### src/rtl/fir_output_requantizer.sv
// rtl/fir_output_requantizer.sv - requantizes FIR accumulator output to DAC width into a show-ahead FIFO
module fir_output_requantizer #(
    parameter int IN_WIDTH   = 28,
    parameter int OUT_WIDTH  = 12,
    parameter int SHIFT      = 15,
    parameter int PIPE_FILL  = 2,
    parameter int FIFO_DEPTH = 4
) (
    input  logic                          i_clk,
    input  logic                          i_reset,
    input  logic                          i_filter_en,
    input  logic signed [IN_WIDTH-1:0]    i_fir_data,
    input  logic                          i_ready,
    output logic                          o_valid,
    output logic signed [OUT_WIDTH-1:0]   o_data,
    output logic [$clog2(FIFO_DEPTH):0]   o_level,
    input  logic                          i_flag_clear,
    output logic                          o_sat_sticky,
    output logic                          o_overflow
);

    localparam int PTR_W  = $clog2(FIFO_DEPTH);
    localparam int LVL_W  = PTR_W + 1;
    localparam int FILL_W = $clog2(PIPE_FILL + 2);

    localparam logic [FILL_W-1:0] FILL_MAX = FILL_W'(PIPE_FILL);
    localparam logic [LVL_W-1:0]  LVL_FULL = LVL_W'(FIFO_DEPTH);
    localparam logic [LVL_W-1:0]  LVL_ONE  = LVL_W'(1);
    localparam logic [LVL_W-1:0]  LVL_ZERO = '0;

    localparam logic signed [IN_WIDTH:0] HALF    = {{IN_WIDTH{1'b0}}, 1'b1} << (SHIFT - 1);
    localparam logic signed [IN_WIDTH:0] SAT_MAX = {{(IN_WIDTH-OUT_WIDTH+2){1'b0}}, {(OUT_WIDTH-1){1'b1}}};
    localparam logic signed [IN_WIDTH:0] SAT_MIN = {{(IN_WIDTH-OUT_WIDTH+2){1'b1}}, {(OUT_WIDTH-1){1'b0}}};
    localparam logic signed [OUT_WIDTH-1:0] OUT_MAX = {1'b0, {(OUT_WIDTH-1){1'b1}}};
    localparam logic signed [OUT_WIDTH-1:0] OUT_MIN = {1'b1, {(OUT_WIDTH-1){1'b0}}};

    logic                        en_q;
    logic [FILL_W-1:0]           fill_q, fill_d;
    logic                        q_valid_q, q_valid_d;
    logic signed [OUT_WIDTH-1:0] q_data_q, q_data_d;
    logic                        q_sat_q, q_sat_d;
    logic [PTR_W-1:0]            wr_ptr_q, wr_ptr_d, rd_ptr_q, rd_ptr_d, rd_next;
    logic [LVL_W-1:0]            level_q, level_d;
    logic                        valid_q, valid_d;
    logic signed [OUT_WIDTH-1:0] data_q, data_d;
    logic                        sat_q, sat_d, ovf_q, ovf_d;
    logic signed [OUT_WIDTH-1:0] mem [FIFO_DEPTH];

    logic signed [IN_WIDTH:0]    rounded, shifted;
    logic                        capture_ok, rd_en, wr_en, full;

    // Extra headroom bit keeps the rounding add from wrapping near full scale.
    assign rounded = {i_fir_data[IN_WIDTH-1], i_fir_data} + HALF;
    assign shifted = rounded >>> SHIFT;

    always_comb begin
        q_data_d = shifted[OUT_WIDTH-1:0];
        q_sat_d  = 1'b0;
        if (shifted > SAT_MAX) begin
            q_data_d = OUT_MAX;
            q_sat_d  = 1'b1;
        end else if (shifted < SAT_MIN) begin
            q_data_d = OUT_MIN;
            q_sat_d  = 1'b1;
        end
    end

    assign capture_ok = en_q && (fill_q == FILL_MAX);
    assign fill_d     = (en_q && (fill_q != FILL_MAX)) ? fill_q + FILL_W'(1) : fill_q;
    assign q_valid_d  = capture_ok;

    assign rd_en   = valid_q & i_ready;
    assign full    = (level_q == LVL_FULL);
    assign wr_en   = q_valid_q & (~full | rd_en);
    assign rd_next = rd_ptr_q + PTR_W'(1);

    always_comb begin
        wr_ptr_d = wr_en ? wr_ptr_q + PTR_W'(1) : wr_ptr_q;
        rd_ptr_d = rd_en ? rd_next : rd_ptr_q;
        level_d  = level_q;
        if (wr_en && !rd_en) level_d = level_q + LVL_W'(1);
        else if (!wr_en && rd_en) level_d = level_q - LVL_W'(1);
        valid_d = (level_d != LVL_ZERO);

        // Output register tracks the next head; it holds the last read value once empty.
        data_d = data_q;
        if (rd_en) begin
            if (level_q == LVL_ONE) data_d = wr_en ? q_data_q : data_q;
            else                    data_d = mem[rd_next];
        end else if (wr_en && level_q == LVL_ZERO) begin
            data_d = q_data_q;
        end

        sat_d = sat_q;
        if (wr_en && q_sat_q) sat_d = 1'b1;
        else if (i_flag_clear) sat_d = 1'b0;

        ovf_d = ovf_q;
        if (q_valid_q && full && !rd_en) ovf_d = 1'b1;
        else if (i_flag_clear) ovf_d = 1'b0;
    end

    always_ff @(posedge i_clk or negedge i_reset) begin
        if (!i_reset) begin
            en_q      <= 1'b0;
            fill_q    <= '0;
            q_valid_q <= 1'b0;
            q_data_q  <= '0;
            q_sat_q   <= 1'b0;
            wr_ptr_q  <= '0;
            rd_ptr_q  <= '0;
            level_q   <= '0;
            valid_q   <= 1'b0;
            data_q    <= '0;
            sat_q     <= 1'b0;
            ovf_q     <= 1'b0;
        end else begin
            en_q      <= i_filter_en;
            fill_q    <= fill_d;
            q_valid_q <= q_valid_d;
            if (capture_ok) begin
                q_data_q <= q_data_d;
                q_sat_q  <= q_sat_d;
            end
            wr_ptr_q  <= wr_ptr_d;
            rd_ptr_q  <= rd_ptr_d;
            level_q   <= level_d;
            valid_q   <= valid_d;
            data_q    <= data_d;
            sat_q     <= sat_d;
            ovf_q     <= ovf_d;
        end
    end

    always_ff @(posedge i_clk) begin
        if (wr_en) mem[wr_ptr_q] <= q_data_q;
    end

    assign o_valid      = valid_q;
    assign o_data       = data_q;
    assign o_level      = level_q;
    assign o_sat_sticky = sat_q;
    assign o_overflow   = ovf_q;

endmodule

### config.mk
export PLATFORM = asap7
export DESIGN_NAME = fir_output_requantizer
export DESIGN_NICKNAME = d
export VERILOG_FILES = /design/src/rtl/fir_output_requantizer.sv
export SDC_FILE = /design/constraint.sdc
export NUM_CORES = 1
export LEC_CHECK = 0
export BUFFER_PORTS_ARGS = -buffer_cell BUFx2_ASAP7_75t_R
export CAP_MARGIN = 10
export CELL_PAD_IN_SITES_DETAIL_PLACEMENT = 0
export CELL_PAD_IN_SITES_GLOBAL_PLACEMENT = 2
export CORE_MARGIN = 1.5
export CORE_UTILIZATION = 43
export CORNER = BC
export DETAILED_ROUTE_END_ITERATION = 10
export GPL_ROUTABILITY_DRIVEN = 0
export PLACE_DENSITY = 0.95
export SLEW_MARGIN = 20
export SYNTH_ARGS = -nofsm -noshare
export SYNTH_HDL_FRONTEND = slang
export SYNTH_SLANG_ARGS = --single-unit
### constraint.sdc
# times in ps, capacitances in fF
create_clock -name i_clk -period 300 [get_ports i_clk]
set_input_delay 15 -clock i_clk [delete_from_list [all_inputs] [get_ports i_clk]]
set_output_delay 15 -clock i_clk [all_outputs]
set_load 2 [all_outputs]
======== Yosys cells after proc, flatten, opt, wreduce, memory -nomap -nowiden ========
Memory sizes are Yosys's and may differ from the RTL's.
Cells that the tools add are included.
word-level totals
  flip-flop bits (word level) ............. 39
  memory bits (writable) .................. 48
  memories kept ........................... 1
memory list
  memory  words  bits a word  rd ports  clocked after Yosys merged registers in  wr ports  RTL line  source
  mem     4      12           1         0                                        1         47        logic signed [OUT_WIDTH-1:0] mem [FIFO_DEPTH];
operators by class
  add/sub/neg operators ................... 6
  $lt $le $gt $ge ......................... 2
  eq/ne operators ......................... 5
  mux-type cells .......................... 15
  bitwise operators ....................... 4
  reduce and logical (&&, ||, !) cells .... 16
operators by type and width
  cell                                                                                count
  12-bit two-way mux                                                                  6
  28-bit by 16-bit adder with 29-bit output (second input constant)                   1
  14-bit by 12-bit greater-than comparator with 1-bit output (second input constant)  1
  14-bit by 12-bit less-than comparator with 1-bit output (second input constant)     1
  1-bit logical AND                                                                   8
  1-bit two-way mux                                                                   7
  2-bit by 1-bit adder with 2-bit output (second input constant)                      3
  3-bit two-way mux                                                                   2
  2-bit nonzero test                                                                  3
  3-bit by 1-bit adder with 3-bit output (second input constant)                      1
  3-bit by 1-bit equality test with 1-bit output (second input constant)              1
  3-bit equality test (second input constant)                                         1
  3-bit zero test                                                                     1
  3-bit inequality test (second input constant)                                       1
  3-bit nonzero test                                                                  1
  3-bit by 1-bit subtractor with 3-bit output (second input constant)                 1
  1-bit AND                                                                           2
  2-bit equality test (second input constant)                                         1
  1-bit zero test                                                                     2
  2-bit inequality test (second input constant)                                       1
  2-bit AND reduction                                                                 1
  1-bit NOT                                                                           1
  1-bit bitwise OR                                                                    1

======== Depth between registers and ports, before layout ========
Gate-level depths: netlist of run 1.
  word-level depth ........................ 9
  gate-level depth with buffers ........... 7
  mapped depth without buffers ............ 4

======== Worst setup path before layout of run 1 ========
Ideal clock, no wire load.
  path type ............................... flip-flop to flip-flop
  start point ............................. register level_q[0], in the netlist o_level[0]
  end point ............................... memory mem[0][10]
  setup time .............................. 7.1 ps
  arrival ................................. 179.6 ps
  required time ........................... 292.9 ps
  setup slack ............................. 113.3 ps
  cell stages (with the launch flop) ...... 8
  path buffers ............................ 3
  period minus slack after synthesis ...... 186.7 ps
  cells stage by stage .................... DFFASRHQNx1 > BUFx6f > AND2x4 > OA211x2 > BUFx6f > BUFx6f > OR5x1 > OA21x2
between the ends
  word-level cells in the longest chain between the ends .. 6
ends and longest elaborated chain
  what                                     RTL line  source
  start, declared                          43        logic [LVL_W-1:0] level_q, level_d;
  start signal, assigned                   127       level_q <= level_d;
  3-bit equality test                      73        assign full = (level_q == LVL_FULL);
  1-bit NOT                                74        assign wr_en = q_valid_q & (~full | rd_en);
  1-bit bitwise OR                         74
  1-bit AND                                74
  1-bit two-way mux                        136       if (wr_en) mem[wr_ptr_q] <= q_data_q;
  1-bit two-way mux (not written as such)  136
  end, declared                            47
Every way passes these cells.

======== Final worst setup path of run 1 ========
  start point ............................. register level_q[1], in the netlist o_level[1]
  end point ............................... memory mem[2][10]
Same word-level chain as after synthesis.

==> impl_results.md, run 1 <==
* FP Rows at 47
* Core area at 162 µm²
* Setup Crit Path Kind: reg2reg
* Yosys warns at 1
* Worst EP required at 348 ps
* Startpoint Class: flop
* # clock sinks at 87
* Rel. slew slack at 0.573
* Reg2Reg Depth at 4
* Simple-gate share of the synthesized area at 0.180
* DR pass1 iterations at 4
* Main combinational cell family by area after synthesis: compound AO/OA/AOI/OAI gates
* Hold Crit Class: in2async
* Max Cap Viol at 0
* DP HPWL at 877 µm
* IO Pins at 51
* Num CTS Buffers at 9
* Die ar. at 250 µm²
* Worst-path fanout max at 49
* Max Slew Vio Count at 0
* Synth cell types at 33
* Leading area contributor after synthesis: DFFASRHQNx1
* Final net count at 612
* Pre-CTS WS at 76.1 ps
* Final hold violation count at 1
* Via-to-Cell Ratio at 7.20
* Cell with the most instances after synthesis: INVx1
* Status: complete, but fails checks
* Finished Cell Area at 77.6 µm²
* Final Critical Period at 225 ps
* Clk buf depth at 2
* Worst skew pair latency at 48 ps
* R2r endpoint: mem[2][10]$_DFFE_PP_
* Vias in the first global route at 4515
* Buffers on Ports at 36
* Starting density of the core at 0.435
* Ys flop type: DFFHQNx1
* Final Routed Wirelength at 1.36 mm
* Min Hold Slack at -1.15 ps
* Worst setup margin at 75.5 ps
* First-pass GRT wire length at 2.18 mm
* Synth Register Bits at 87
* Top cells by area, synth: DFFASRHQNx1 (21%), DFFHQNx1 (20%), OA21x2 (9.8%), OR5x1 (8.1%), INVx1 (5.6%)
* H-tree depth at 3
* Setup TNS at 0 ps
* Area growth from synthesis to layout at 9.91%
* RSZ-0062 raised after global routing: no
* Vias at 4880
* Xor/xnor cell area share of the yosys netlist at 0.0341
* 1st-iter DRT viols at 139
* Tot Pwr at 2.53 mW
* Flop-to-flop setup slack at 75 ps
* Compound-cell area share of the yosys netlist at 0.267
* Sequential fraction of the synthesis area at 0.408
* Synth cell count leaders: INVx1 (91), OA21x2 (68), OR5x1 (49)
* CP Capture Type: flop
* Largest net degree at the start of global routing at 80
* Share of cells above drive strength 1 at 0.361
* Vert. Die Dim at 15.8 µm
* Peak VDD IR at 6.94 mV
* Post-Syn Instances at 522
* Leak at 38.8 nW
* Mean Syn Cell Area at 0.135 µm²
* Clock slew seen by the registers of the worst setup and hold paths at 19 ps
* Failing checks: hold timing
* DP Area at 74.6 µm²
* Total power divided by cell area at 32600 mW/mm²
* CTS Root Cell: BUFx4
* Fin crit share at 0.748
* Final Setup Violations at 0
* Crit path to: mem[2][10]$_DFFE_PP_
* Crit path DAT at 272 ps
* CP startpoint: o_level[1]$_DFF_PN0_
* Chip width at 15.8 µm
* Worst slew pin tran at 137 ps
* FMAX at 4.45 GHz
* Total track usage at 0.0670
* Worst r2r src: o_level[1]$_DFF_PN0_
* Ys async rst share at 0.448
* Layout Skew at 3.00 ps
* DRC at 0
* Synth top area share at 0.209
* Final antenna-violating net count at 0
* Post-synthesis adder-cell area fraction at 0
* CTS tree: done
* Wire per inst at 2.00 µm
* N_diodes at 0
* Mapped Area at 70.6 µm²
* Grt ovf at 0
metal layers:
| metal | up-vias | routed length (µm) | GRT usage |
|---|---|---|---|
| M7 | - | 0 | 0 |
| M4 | 24 | 104 | 0.0179 |
| M1 | 1919 | - | - |
| M6 | 0 | 0 | 0 |
| M2 | 2713 | 548 | 0.151 |
| M3 | 224 | 679 | 0.138 |
| M5 | 0 | 24 | 0.0181 |
where the power goes:
group / internal (mW) / total, mW / switching [mW] / leakage [nW]
Sequential: 0.809 / 0.964 / 0.154 / 11.6
Clock: 0.171 / 0.329 / 0.158 / 1.82
Combinational: 0.606 / 1.24 / 0.630 / 25.3
Total: 1.59 / 2.53 / 0.943 / 38.8
cell usage in the layout (no fill, tap or decap), types with 3 or more instances in the layout:
master	n
AND4x1	10
OAI21x1	14
INVx1	91
NAND2x1	31
AO31x2	13
AND3x1	10
BUFx4	9
OA22x2	5
BUFx3	7
OA21x2	68
DFFHQNx1	48
OR3x1	16
XNOR2x2	8
OA211x2	31
DFFASRHQNx1	39
BUFx2	48
XOR2x2	7
TIEHIx1	39
OR5x1	49
OAI22x1	3
AND2x2	3
AO21x1	3
NOR2x1	4
AOI21x1	5
AOI22x1	5
per-stage QoR:
stage / util / std cells
after floorplan: - / 560
after global placement: 0.460 / 651
after detailed placement: 0.460 / 651
after CTS: 0.478 / 678
after global routing: 0.478 / 678
final: 0.478 / 678
cell type report:
cell class / count / area (µm²)
Sequential cell: 87 / 28.8
Clock inverter: 3 / 0.248
Timing Repair Buffer: 55 / 4.18
Inverter: 93 / 4.10
Fill cell: 837 / 84.8
Multi-Input combinational cell: 294 / 33.9
Clock buffer: 13 / 1.90
Tap cell: 94 / 2.74
Tie cell: 39 / 1.71
worst max-delay path, cell delays in order (launching register included):
cell,delay [ps]
DFFASRHQNx1,62
AND2x4,26
OA211x2,69
OR5x1,42
OA21x2,14
cell families (layout without fill, tap and decap cells):
family                    after synthesis  after routing
xor gates and xnor gates               15             15
buffers and inverters                 140            164
and+or+nand+nor                       126            126
DFF                                    87             87
other                                   1             39
AOI/OAI and AO/OA                     153            153
registers in the layout, summed over array words and instances, names as in the netlist, 2 cells and up:
signal and count:
wr_ptr_q 2, q_data_q 12, mem 48, o_data 12, rd_ptr_q 2, fill_q 2, o_level 3
worst min-delay path by stage:
stage / start / endpoint / slack (ps)
after global placement: i_filter_en / en_q$_DFF_PN0_ / 16
after floorplan: i_reset / en_q$_DFF_PN0_ / -2
after CTS: i_reset / o_overflow$_DFFE_PN0P_ / 0.5
after global routing: i_fir_data[25] / q_data_q[10]$_DFFE_PN0P_ / 0.8
final: i_reset / o_overflow$_DFFE_PN0P_ / -1
after detailed placement: i_filter_en / en_q$_DFF_PN0_ / 16
what timing repair did:
item,in CTS,in global routing
gates resized for setup,0,0
setup buffers,0,0
hold buffers,11,0
endpoints found under the hold margin,45,0
No activity file was read; power rests on OpenSTA's default activity.
==> inputs of run 2 (changes only) <==
--- a/config.mk
+++ b/config.mk
@@ -5,16 +5,17 @@
 export SDC_FILE = /design/constraint.sdc
 export NUM_CORES = 1
 export LEC_CHECK = 0
+export ABC_AREA = 1
 export BUFFER_PORTS_ARGS = -buffer_cell BUFx2_ASAP7_75t_R
 export CAP_MARGIN = 10
 export CELL_PAD_IN_SITES_DETAIL_PLACEMENT = 0
 export CELL_PAD_IN_SITES_GLOBAL_PLACEMENT = 2
 export CORE_MARGIN = 1.5
-export CORE_UTILIZATION = 43
+export CORE_UTILIZATION = 40
 export CORNER = BC
 export DETAILED_ROUTE_END_ITERATION = 10
 export GPL_ROUTABILITY_DRIVEN = 0
-export PLACE_DENSITY = 0.95
+export PLACE_DENSITY = 0.91
 export SLEW_MARGIN = 20
 export SYNTH_ARGS = -nofsm -noshare
 export SYNTH_HDL_FRONTEND = slang
==> constraint.sdc (replaced) <==
# times in ps, capacitances in fF
create_clock -name i_clk -period 210 [get_ports i_clk]
set_input_delay 10.5 -clock i_clk [delete_from_list [all_inputs] [get_ports i_clk]]
set_output_delay 10.5 -clock i_clk [all_outputs]
set_load 2 [all_outputs]
==> impl_results.md, run 2 <==
* Final antenna-violating net count at 0 (unchanged)
* IO Pins at 51 (unchanged)
* DP HPWL at 973 µm (+11%)
* Layout Skew at 3.19 ps (+0.190 ps)
* Setup TNS at 0 ps (unchanged)
* Final Critical Period at 200 ps (-24.5 ps)
* Top cells by area, synth: DFFASRHQNx1 (21%), DFFHQNx1 (20%), NAND2x1 (11%), NOR2x1 (5.7%), AOI21x1 (4.6%)
* Chip width at 16.3 µm (+3.1%)
* Largest net degree at the start of global routing at 28 (-65%)
* Worst-path fanout max at 8 (-84%)
* 1st-iter DRT viols at 103 (-26%)
* Die ar. at 266 µm² (+6.4%)
* Mapped Area at 70.8 µm² (+0.35%)
* RSZ-0062 raised after global routing: no
* Worst EP required at 245 ps (-102 ps)
* Synth top area share at 0.209 (-0.000733)
* WL M4 at 99 µm (-4.8%)
* Worst skew pair latency at 49 ps (about the same)
* Ys async rst share at 0.448 (unchanged)
* Setup Crit Path Kind: reg2reg
* Total power divided by cell area at 43900 mW/mm² (+35%)
* FP Rows at 48 (+2.1%)
* Num CTS Buffers at 9 (unchanged)
* Clk buf depth at 2 (unchanged)
* Crit path DAT at 235 ps (-37 ps)
* Most frequent cells in the layout: NAND2x1 (88), INVx1 (74), BUFx2 (66)
* Worst slew pin tran at 90.0 ps (-46.7 ps)
* Cell with the most instances after synthesis: NAND2x1
* Routed wl M3 at 564 µm (-17%)
* Most common cell after layout, fill and taps aside: NAND2x1
* DR pass1 iterations at 4 (unchanged)
* Final hold violation count at 0 (-1)
* Max FFs per register at 48 (unchanged)
* Final Routed Wirelength at 1.27 mm (-6.8%)
* Vias at 4592 (-5.9%)
* Vias in the first global route at 4274 (-5.3%)
* Top reg by flops: mem
* WL M2 at 564 µm (+2.9%)
* Rel. slew slack at 0.719 (+0.146)
* Status: finished clean
* Worst path cell trace: BUFx3, INVx4, OR3x1, NAND2x2, INVx6, NOR2x2, BUFx3, NAND2x2, NAND3x2
* Pre-CTS WS at 8.68 ps (-67.4 ps)
* Buffers on Ports at 36 (unchanged)
* First-pass GRT wire length at 2.12 mm (-2.6%)
* Final core occ at 0.481 (+0.00333)
* Vert. Die Dim at 16.3 µm (+3.1%)
* Finished Cell Area at 82.8 µm² (+6.7%)
* Starting density of the core at 0.411 (-0.0232)
* DRC at 0 (unchanged)
* Worst setup margin at 9.98 ps (-65.5 ps)
* Post-Syn Instances at 526 (+0.77%)
* Final Setup Violations at 0 (unchanged)
* Leak at 44.2 nW (+14%)
* Leading area contributor after synthesis: DFFASRHQNx1
* CTS tree: done
* Clock slew seen by the registers of the worst setup and hold paths at 21 ps (+2 ps)
* Max Cap Viol at 0 (unchanged)
* Mean Syn Cell Area at 0.135 µm² (-0.41%)
* Startpoint Class: flop
* Total track usage at 0.0619 (-0.00510)
* Max Slew Vio Count at 0 (unchanged)
* Sequential fraction of the synthesis area at 0.406 (-0.00143)
* CTS Root Cell: BUFx4
* Final net count at 677 (+11%)
* FMAX at 5.00 GHz (+12%)
* Fin crit share at 0.952 (+0.204)
* Share of cells above drive strength 1 at 0.259 (-0.102)
* Slowest cell on crit path: DFFASRHQNx1
* Hold Crit Class: in2reg
* Peak VDD IR at 8.05 mV (+16%)
* H-tree depth at 3 (unchanged)
* Yosys warns at 1 (unchanged)
* Area growth from synthesis to layout at 16.9%
* Via-to-Cell Ratio at 6.16 (-14%)
* N_diodes at 0 (unchanged)
* # clock sinks at 87 (unchanged)
* Grt ovf at 0 (unchanged)
* Synth cell types at 36 (+9.1%)
* Synth cell count leaders: NAND2x1 (88), INVx1 (74), DFFHQNx1 (48)
* Wire per inst at 1.70 µm (-15%)
* Worst path max stage delay at 53 ps (-16 ps)
* Core area at 172 µm² (+6.0%)
* DP Area at 77.7 µm² (+4.1%)
* Ys flop type: DFFHQNx1
* CP Capture Type: flop
* Synth Register Bits at 87 (unchanged)
## run 2: changes by cell type in the layout (fill, tap and decap cells not counted), moves of 25 or more
cell and change:
NAND2x1 +57, OA21x2 -55, OA211x2 -31, AO21x1 +25
NOR2x1 +42, OR5x1 -49
## run 2: worst paths after layout
kind / from / to / cells past startpoint / slack [ps]
worst max-delay path: o_level[1]$_DFF_PN0_ / o_data[7]$_DFFE_PN0P_ / 9 / 10
worst min-delay path: i_fir_data[21] / q_data_q[6]$_DFFE_PN0P_ / 6 / 2
worst max register to register: o_level[1]$_DFF_PN0_ / o_data[7]$_DFFE_PN0P_ / 9 / 10
worst min register to register: mem[0][11]$_DFFE_PP_ / mem[0][11]$_DFFE_PP_ / 1 / 37
max in group asynchronous: i_reset / q_valid_q$_DFF_PN0_ / 5 / 169
min in group asynchronous: i_reset / q_data_q[1]$_DFFE_PN0P_ / 5 / 10
## run 2: what timing repair did
item	4_1_cts	5_1_grt
endpoints found under the hold margin	54	0
hold buffers	30	0
resized for setup	0	0
setup endpoints to repair	0	8
setup buffers	0	6
## run 2: per-layer routing
| layer | track usage | share of wire | vias up |
|---|---|---|---|
| M7 | 0 | 0 | - |
| M6 | 0 | 0 | 0 |
| M5 | 0.0214 | 0.028 | 0 |
| M4 | 0.0159 | 0.078 | 28 |
| M3 | 0.109 | 0.45 | 189 |
| M2 | 0.158 | 0.45 | 2487 |
| M1 | - | - | 1888 |
## run 2: power breakdown
group	total [mW]	switching, mW	internal (mW)
Combinational	1.81	1.03	0.781
Clock	0.459	0.235	0.223
Sequential	1.37	0.229	1.14
Total	3.64	1.49	2.15
## run 2: logic make-up after synthesis
family          after synthesis  synth area share
buf+inv                     108            0.0889
flops                        87             0.406
other cells                   1          0.000617
xor+xnor                     14            0.0317
compound gates              116             0.188
simple gates                200             0.285
## run 2: cell type report
type | instances | area, µm²
Tap cell | 96 | 2.80
Timing Repair Buffer | 97 | 7.81
Clock inverter | 4 | 0.583
Sequential cell | 87 | 28.8
Fill cell | 876 | 89.3
Inverter | 80 | 3.72
Tie cell | 39 | 1.71
Multi-Input combinational cell | 330 | 35.7
Clock buffer | 12 | 1.71
## run 2: metrics by stage
| stage | power [mW] | instances | hold WS (ps) |
|---|---|---|---|
| 2_1_floorplan | 2.89 | 564 | -6.40 |
| 3_3_place_gp | 3.14 | 693 | 11.7 |
| 3_5_place_dp | 3.16 | 693 | 11.7 |
| 4_1_cts | 3.62 | 739 | 0.777 |
| 5_1_grt | 3.79 | 745 | 1.09 |
| 6_report | 3.64 | 745 | 1.76 |
## run 2: critical path, delay by kind of cell, from the launching register on
family,cells,cell delay [ps]
AND/OR/NAND/NOR,5,71
flip-flops,1,53
buffers and inverters,4,59
==> inputs of run 3 (changes only) <==
--- a/config.mk
+++ b/config.mk
@@ -10,12 +10,14 @@
 export CAP_MARGIN = 10
 export CELL_PAD_IN_SITES_DETAIL_PLACEMENT = 0
 export CELL_PAD_IN_SITES_GLOBAL_PLACEMENT = 2
+export CORE_ASPECT_RATIO = 1.4
 export CORE_MARGIN = 1.5
 export CORE_UTILIZATION = 40
 export CORNER = BC
 export DETAILED_ROUTE_END_ITERATION = 10
 export GPL_ROUTABILITY_DRIVEN = 0
 export PLACE_DENSITY = 0.91
+export REMOVE_ABC_BUFFERS = 1
 export SLEW_MARGIN = 20
 export SYNTH_ARGS = -nofsm -noshare
 export SYNTH_HDL_FRONTEND = slang
==> impl_results.md, run 3 (synthesis results as in run 2) <==
* Die ar. at 267 µm² (+0.42%)
* N_diodes at 0 (unchanged)
* Total power divided by cell area at 42900 mW/mm² (-2.3%)
* Worst skew pair latency at 48 ps (about the same)
* Final Routed Wirelength at 1.29 mm (+1.6%)
* Share of cells above drive strength 1 at 0.255 (-0.00384)
* CTS tree: done
* Starting density of the core at 0.410 (-0.00166)
* Most common cell after layout, fill and taps aside: NAND2x1
* Crit path DAT at 239 ps (+4 ps)
* DP Area at 78.4 µm² (+0.86%)
* Min Hold Slack at 2.79 ps (+1.03 ps)
* Setup Crit Path Kind: reg2reg
* Vias in the first global route at 4456 (+4.3%)
* Chip width at 14.2 µm (-13%)
* Final core occ at 0.477 (-0.00456)
* Worst slew pin tran at 88.3 ps (-1.65 ps)
* Core area at 173 µm² (+0.41%)
* FP Rows at 57 (+19%)
* Leak at 43.4 nW (-1.8%)
* Final Setup Violations at 0 (unchanged)
* Final antenna-violating net count at 0 (unchanged)
* First-pass GRT wire length at 2.13 mm (+0.57%)
* Most frequent cells in the layout: NAND2x1 (88), INVx1 (75), BUFx2 (65)
* Max FFs per register at 48 (unchanged)
* H-tree depth at 3 (unchanged)
* DR pass1 iterations at 2 (-2)
* IO Pins at 51 (unchanged)
* Clock slew seen by the registers of the worst setup and hold paths at 19 ps (-2 ps)
* Rel. slew slack at 0.724 (+0.00516)
* Vias at 4596 (+0.087%)
* RSZ-0062 raised after global routing: no
* Fin crit share at 0.950 (-0.00255)
* Final hold violation count at 0 (unchanged)
* Largest net degree at the start of global routing at 26 (-7.1%)
* Startpoint Class: flop
* Vert. Die Dim at 18.7 µm (+15%)
* WL M4 at 82 µm (-17%)
* Worst-path fanout max at 23 (+15)
* Clk buf depth at 2 (unchanged)
* Peak VDD IR at 11.2 mV (+39%)
* WL M2 at 494 µm (-12%)
* # clock sinks at 87 (unchanged)
* Status: finished clean
* Final net count at 675 (-0.30%)
* Max Slew Vio Count at 0 (unchanged)
* Buffers on Ports at 36 (unchanged)
* Hold Crit Class: in2reg
* Finished Cell Area at 82.4 µm² (-0.55%)
* Num CTS Buffers at 9 (unchanged)
* CTS Root Cell: BUFx4
* DRC at 0 (unchanged)
* DP HPWL at 975 µm (+0.19%)
* CP Capture Type: flop
* Grt ovf at 0 (unchanged)
* Final Critical Period at 199 ps (-0.536 ps)
* Area growth from synthesis to layout at 16.3%
* Routed wl M3 at 685 µm (+21%)
* Post-CTS resize count at 0 (unchanged)
* Fill cells at 915 (+4.5%)
* Wire per inst at 1.69 µm (-0.55%)
* 1st-iter DRT viols at 79 (-23%)
* Total track usage at 0.0619 (about the same)
* Top reg by flops: mem
* FMAX at 5.01 GHz (+0.27%)
* Via-to-Cell Ratio at 6.04 (-2.0%)
* Layout Skew at 3.49 ps (+0.300 ps)
* Worst EP required at 250 ps (+4 ps)
* Max Cap Viol at 0 (unchanged)
[run 3: worst max-delay path, stage by stage, from the launching register on]
cell	delay [ps]
DFFASRHQNx1	61
INVx3	14
NAND3x1	19
OA21x2	28
NAND2x1	10
BUFx6f	20
NAND2x1	13
OA21x2	17
[run 3: final timing paths]
| kind | start | endpoint | slack (ps) | cells past startpoint |
|---|---|---|---|---|
| worst max register to register | o_level[2]$_DFF_PN0_ | mem[0][3]$_DFFE_PP_ | 11 | 7 |
| worst max-delay path | o_level[2]$_DFF_PN0_ | mem[0][3]$_DFFE_PP_ | 11 | 7 |
| min in group asynchronous | i_reset | rd_ptr_q[1]$_DFFE_PN0P_ | 3 | 4 |
| worst min-delay path | i_flag_clear | o_sat_sticky$_DFFE_PN0P_ | 3 | 5 |
| worst min register to register | mem[0][11]$_DFFE_PP_ | mem[0][11]$_DFFE_PP_ | 36 | 1 |
| max in group asynchronous | i_reset | o_data[6]$_DFFE_PN0P_ | 145 | 5 |
[run 3: area by class of cell]
type | count | area (µm²) | area share
multi-input combinational | 330 | 35.7 | 0.434
sequential | 87 | 28.8 | 0.349
timing repair buffer | 95 | 7.64 | 0.0927
inverter | 80 | 3.72 | 0.0451
tap | 114 | 3.32 | 0.0404
tie | 39 | 1.71 | 0.0207
clock buffer | 14 | 1.37 | 0.0166
clock inverter | 2 | 0.117 | 0.00142
[run 3: metal layers]
layer | global-route usage | vias up | share of wire
M1 | - | 1884 | -
M2 | 0.129 | 2514 | 0.38
M3 | 0.136 | 174 | 0.53
M4 | 0.0193 | 24 | 0.064
M5 | 0.0142 | 0 | 0.017
M6 | 0 | 0 | 0
M7 | 0 | - | 0
[run 3: power by group]
group | switching (mW) | total (mW) | internal [mW]
logic | 1.05 | 1.83 | 0.785
registers | 0.210 | 1.36 | 1.15
clock network | 0.203 | 0.350 | 0.147
[run 3: stage by stage]
stage | TNS (ps) | setup WS [ps] | std cells | total power, mW
after floorplan | -2075 | -58.4 | 536 | 2.79
after global placement | 0 | 13.6 | 712 | 3.15
after detailed placement | 0 | 12.5 | 712 | 3.17
after CTS | 0 | 8.22 | 754 | 3.52
after global routing | 0 | 5.69 | 761 | 3.67
final | 0 | 10.5 | 761 | 3.54
[run 3: timing repair]
action                                 in CTS  in global routing
setup buffers                               0                  7
hold buffers                               26                  0
endpoints found under the hold margin      53                  0
setup endpoints to repair                   0                  1
